File: src/rtl/washer_pkg.sv
// Shared constants for the washer front-panel conditioner: key indices,
// default debounce/beep timing and the released key level.
package washer_pkg;
  localparam int KEY_SELECT = 0;
  localparam int KEY_START  = 1;
  localparam int KEY_EMERG  = 2;
  localparam int NUM_KEYS   = 3;

  localparam int DB_CYCLES_DEF   = 3;
  localparam int BEEP_CYCLES_DEF = 4;

  localparam logic KEY_RELEASED = 1'b1;

  typedef logic [NUM_KEYS-1:0] key_vec_t;
endpackage

File: src/rtl/key_debounce.sv
// One panel key: 2-flop synchronizer, stability counter and debounced level.
// key_armed stays low after reset until the key has been seen released.
module key_debounce
  import washer_pkg::*;
#(
  parameter int DB_CYCLES = DB_CYCLES_DEF
) (
  input  logic clk,
  input  logic rst_n,
  input  logic key_raw,
  output logic key_db,
  output logic key_armed
);
  localparam int CW = (DB_CYCLES > 1) ? $clog2(DB_CYCLES) : 1;
  localparam logic [CW-1:0] CNT_LAST = CW'(DB_CYCLES - 1);

  logic          sync1_q, sync2_q;
  logic          db_q, db_d;
  logic          armed_q, armed_d;
  logic [1:0]    fill_q, fill_d;
  logic [CW-1:0] cnt_q, cnt_d;

  always_comb begin
    db_d  = db_q;
    cnt_d = '0;
    if (sync2_q != db_q) begin
      if (cnt_q == CNT_LAST) begin
        db_d = sync2_q;
      end else begin
        cnt_d = cnt_q + 1'b1;
      end
    end
    // sync2 only reflects the pin once the reset values have shifted out
    fill_d  = {fill_q[0], 1'b1};
    armed_d = armed_q | (fill_q[1] & sync2_q);
  end

  always_ff @(posedge clk or negedge rst_n) begin
    if (!rst_n) begin
      sync1_q <= KEY_RELEASED;
      sync2_q <= KEY_RELEASED;
      db_q    <= KEY_RELEASED;
      cnt_q   <= '0;
      fill_q  <= '0;
      armed_q <= 1'b0;
    end else begin
      sync1_q <= key_raw;
      sync2_q <= sync1_q;
      db_q    <= db_d;
      cnt_q   <= cnt_d;
      fill_q  <= fill_d;
      armed_q <= armed_d;
    end
  end

  assign key_db    = db_q;
  assign key_armed = armed_q;
endmodule

File: src/rtl/washer_panel.sv
// Front-panel key conditioner and buzzer driver for the washer controller.
// Define WASHER_PANEL_BEEP_EN to add a key-click on accepted select/start presses.
module washer_panel
  import washer_pkg::*;
#(
  parameter int DB_CYCLES   = DB_CYCLES_DEF,
  parameter int BEEP_CYCLES = BEEP_CYCLES_DEF
) (
  input  logic clk,
  input  logic rst,
  input  logic key_select_raw,
  input  logic key_start_raw,
  input  logic key_emerg_raw,
  input  logic done,
  input  logic alarm,
  output logic select,
  output logic start,
  output logic emergency,
  output logic buzzer
);
  localparam int BW = (BEEP_CYCLES > 1) ? $clog2(BEEP_CYCLES) : 1;
  localparam logic [BW-1:0] BEEP_LAST = BW'(BEEP_CYCLES - 1);

  key_vec_t      key_raw, key_db, key_armed, press;
  key_vec_t      prev_q, prev_d;
  logic          select_q, select_d;
  logic          start_q, start_d;
  logic          emergency_q, emergency_d;
  logic          buzzer_q, buzzer_d;
  logic          alarm_q;
  logic          start_tog, click_on;
  logic [BW-1:0] beep_cnt_q, beep_cnt_d;

  assign key_raw[KEY_SELECT] = key_select_raw;
  assign key_raw[KEY_START]  = key_start_raw;
  assign key_raw[KEY_EMERG]  = key_emerg_raw;

  for (genvar g = 0; g < NUM_KEYS; g++) begin : g_key
    key_debounce #(.DB_CYCLES(DB_CYCLES)) u_key (
      .clk      (clk),
      .rst_n    (rst),
      .key_raw  (key_raw[g]),
      .key_db   (key_db[g]),
      .key_armed(key_armed[g])
    );
  end

  assign press = key_armed & prev_q & ~key_db;

  // Rules see the emergency level being registered this edge, so a stop
  // clears start in the same cycle emergency drops.
  always_comb begin
    prev_d      = key_db;
    emergency_d = key_db[KEY_EMERG];
    select_d    = press[KEY_SELECT] & ~start_q & emergency_d;
    start_tog   = press[KEY_START] & emergency_d;
    if (!emergency_d || done) begin
      start_d = 1'b0;
    end else begin
      start_d = start_q ^ start_tog;
    end
  end

  always_comb begin
    beep_cnt_d = beep_cnt_q;
    buzzer_d   = click_on;
    if (alarm) begin
      if (!alarm_q) begin
        buzzer_d   = 1'b1;
        beep_cnt_d = BEEP_LAST;
      end else if (beep_cnt_q == '0) begin
        buzzer_d   = ~buzzer_q;
        beep_cnt_d = BEEP_LAST;
      end else begin
        buzzer_d   = buzzer_q;
        beep_cnt_d = beep_cnt_q - 1'b1;
      end
    end
  end

`ifdef WASHER_PANEL_BEEP_EN
  logic          click_start;
  logic [BW-1:0] click_cnt_q, click_cnt_d;

  // The press cycle itself is the first click cycle; the counter covers the rest.
  always_comb begin
    click_start = select_d | (start_tog & ~done);
    click_on    = click_start | (click_cnt_q != '0);
    if (click_start) begin
      click_cnt_d = BEEP_LAST;
    end else if (click_cnt_q != '0) begin
      click_cnt_d = click_cnt_q - 1'b1;
    end else begin
      click_cnt_d = click_cnt_q;
    end
  end

  always_ff @(posedge clk or negedge rst) begin
    if (!rst) begin
      click_cnt_q <= '0;
    end else begin
      click_cnt_q <= click_cnt_d;
    end
  end
`else
  assign click_on = 1'b0;
`endif

  always_ff @(posedge clk or negedge rst) begin
    if (!rst) begin
      prev_q      <= {NUM_KEYS{KEY_RELEASED}};
      select_q    <= 1'b0;
      start_q     <= 1'b0;
      emergency_q <= KEY_RELEASED;
      buzzer_q    <= 1'b0;
      alarm_q     <= 1'b0;
      beep_cnt_q  <= '0;
    end else begin
      prev_q      <= prev_d;
      select_q    <= select_d;
      start_q     <= start_d;
      emergency_q <= emergency_d;
      buzzer_q    <= buzzer_d;
      alarm_q     <= alarm;
      beep_cnt_q  <= beep_cnt_d;
    end
  end

  assign select    = select_q;
  assign start     = start_q;
  assign emergency = emergency_q;
  assign buzzer    = buzzer_q;
endmodule

File: config.mk
export PLATFORM = ihp-sg13g2
export DESIGN_NAME = washer_panel
export DESIGN_NICKNAME = d
export VERILOG_FILES = /design/src/rtl/washer_pkg.sv /design/src/rtl/key_debounce.sv /design/src/rtl/washer_panel.sv
export SDC_FILE = /design/constraint.sdc
export NUM_CORES = 1
export LEC_CHECK = 0
export BUFFER_PORTS_ARGS = -buffer_cell sg13g2_buf_1
export CAP_MARGIN = 10
export CORE_ASPECT_RATIO = 0.9
export CORE_UTILIZATION = 30
export DETAILED_ROUTE_END_ITERATION = 10
export PLACE_DENSITY_LB_ADDON = 0.15
export SYNTH_ARGS = -nofsm -noshare
export SYNTH_HDL_FRONTEND = slang
export SYNTH_HIERARCHICAL = 1
export SYNTH_SLANG_ARGS = --single-unit
File: constraint.sdc
create_clock -name clk -period 0.8 [get_ports clk]
set_clock_uncertainty 0.05 [all_clocks]
set_input_delay 0.08 -clock clk [delete_from_list [all_inputs] [get_ports clk]]
set_output_delay 0.08 -clock clk [all_outputs]
set_load 0.005 [all_outputs]
==> results.md <==
- Startpoint Class: primary input
- # Taps: 0
- Worst Reg-to-Reg Cells: 2
- Highest metal used: Metal3
- Synth Instances: 81
- Share of cells above drive strength 1: 14.91%
- TritonCTS sink count: 30
- Critical Path End Type: flop
- Vias post-DR: 587
- Pins Over Slew Limit: 0
- Drt pass-1 iters: 4
- Initial Util: 32.12%
- Crit Path Class: in -> reg
- Post-route insts no fill: 114
- First-pass GRT wire length: 3844 µm
- Dpl ws: 0.1542 ns
- RSZ-0062 raised after global routing: false
- Max Cap Viol: 0
- # IOs: 11
- GR Util All Layers: 2.878%
- WP data required: 0.85 ns
- Cell Area, Synth: 0.001949 mm²
- Max-fanout violation count: 0
- Total congestion overflow: 0
- Yosys warns: 6
- Number of global-route vias before repair: 676
- Setup WS post-layout: 0.08877 ns
- Post-DP HPWL: 1541 µm
- Dpl cells: 98
- VDD IR max: 0.005166 V
- Syn_area_per_cell: 24.06 µm²
- Largest net degree at the start of global routing: 9
- Switching pwr: 647.1 µW
- Footprint of the multi-input gates: 372.0 µm²
- Metal3 routed wirelength: 1021 µm
- Post-CTS setup buffers: 0
- Final #Nets: 121
- Clock-pin slew on the worst setup and hold paths: 0.04 ns
- Maximum clock path buffer count: 2
- Avg Vias per Cell: 5.149
- Worst-Margin Slew: 0.1308 ns
- GP Congestion: 0.4546
- Combinational share of power: 11.8%
- Core ar.: 0.006067 mm²
- Routed len/inst: 19.10 µm
- Crit share post-route: 88.90%
- Net Count, Synth: 88
- TNS Setup: 0 ns
- DR iter-0 viols: 14
- Die area: 0.01337 mm²
- Final setup vio count: 0
- Clock network power share: 19.9%
- Arr. time, crit path: 0.76 ns
- Total clock buffers created by CTS: 9
- Remaining routing DRC violations: 0
- Die width: 120.0 µm
- Fin. Hold Viols: 0
- WL Metal4: 0 µm
- Initial antenna violation count: 0
- Leakage Power: 246.4 nW
- Sequential Power Share: 68.4%
- CP Max Fanout: 5
- Min-delay worst type: in -> async
- Routed length on Metal2: 1155 µm
- Net Sw Frac: 17.08%
- Worst slew margin: 94.79%
- Final WL: 2177 µm
- Port Buffers: 10
- Antenna fix cells: 0
- ANT nets after route: 0
- Outcome: complete, no violations
- Row count: 19
- CTS H-Tree Depth: 3
- Layout Area Growth over Synthesis: 20.48%
- Int Pwr: 3.141 mW
- Fmax: 1.406 GHz
- CTS tree: done
- Pwr Density: 1614 mW/mm²
- Worst-Skew Late Latency: 0.21 ns
- Layout fillers: 371
- Min cycle time layout: 0.7112 ns
- Height of the chip: 111.5 µm
- Register area: 0.001470 mm²
- Root Driver: buf_4
==> power groups by stage <==
stage,combinational (mW),clock (mW),sequential (mW)
4_1_cts,0.454,0.787,2.59
3_5_place_dp,0.436,0,2.61
3_3_place_gp,0.429,0,2.61
2_1_floorplan,0.305,0,2.59
6_report,0.445,0.753,2.59
5_1_grt,0.515,0.857,2.62
==> layout make-up <==
cell class	instances	share of cell area [%]
clock buffer	9	5.564
clock inverter	2	0.4637
inverter	17	3.941
multi-input combinational	32	15.84
sequential	30	62.60
tie	2	0.6182
timing repair buffer	22	10.97
==> timing repair <==
item | in CTS | in global routing
hold buffers | 5 | 0
endpoints found under the hold margin | 5 | 0
gates resized for setup | 0 | 0
==> worst paths after layout <==
kind	from	end	slack, ns
max	alarm	beep_cnt_q[1]	0.09
min	rst	beep_cnt_q[1]	0.08
max reg2reg	g_key[1].u_key/cnt_q[1]	g_key[1].u_key/key_db	0.14
min reg2reg	g_key[0].u_key/fill_q[0]	g_key[0].u_key/fill_q[1]	0.14
max in group asynchronous	rst	g_key[2].u_key/cnt_q[0]	0.39
min in group clk	g_key[0].u_key/fill_q[0]	g_key[0].u_key/fill_q[1]	0.14
==> stage by stage <==
step / hold slack [ns] / total power, mW / utilization, % / cell area, µm²
after global routing: 0.06453 / 3.994 / 38.70 / 2348
after global placement: 0.1338 / 3.036 / 35.02 / 2125
after CTS: 0.07252 / 3.835 / 38.70 / 2348
after floorplan: 0.06223 / 2.891 / - / 1949
final: 0.07939 / 3.789 / 38.70 / 2348
after detailed placement: 0.1342 / 3.051 / 35.02 / 2125
==> flip-flops by register name, summed over array words and instances (netlist names) <==
register,count
beep_cnt_q,2
alarm_q,1
emergency,1
g_key.u_key/key_db,3
select,1
g_key.u_key/key_armed,2
g_key.u_key/sync1_q,3
g_key.u_key/cnt_q,6
prev_q,2
buzzer,1
g_key.u_key/sync2_q,3
start,1
g_key.u_key/fill_q,4
==> critical path, cell delays in order <==
cell and delay (ns):
dlygate4sd3_1 0.34, buf_1 0.10, inv_1 0.05, a21oi_1 0.07, mux2_1 0.10
==> cell usage in the layout, fill, tap and decap left out, drive strengths merged <==
cell / count
nand2: 1
o21ai: 2
a21o: 2
buf: 26
a21oi: 3
inv: 19
mux2: 4
nor4: 1
nor2: 1
nand3b: 1
dlygate4sd3: 5
tiehi: 2
dfrbpq: 30
xnor2: 4
nor2b: 3
nand2b: 2
nand3: 1
nor3: 6
or3: 1
==> per-layer routing <==
metal | GRT usage, % | up-vias
Metal5 | 0 | -
Metal4 | 0 | 0
Metal3 | 4.912 | 0
Metal1 | - | 346
Metal2 | 6.801 | 241
Power figures use the tool's default switching activity.
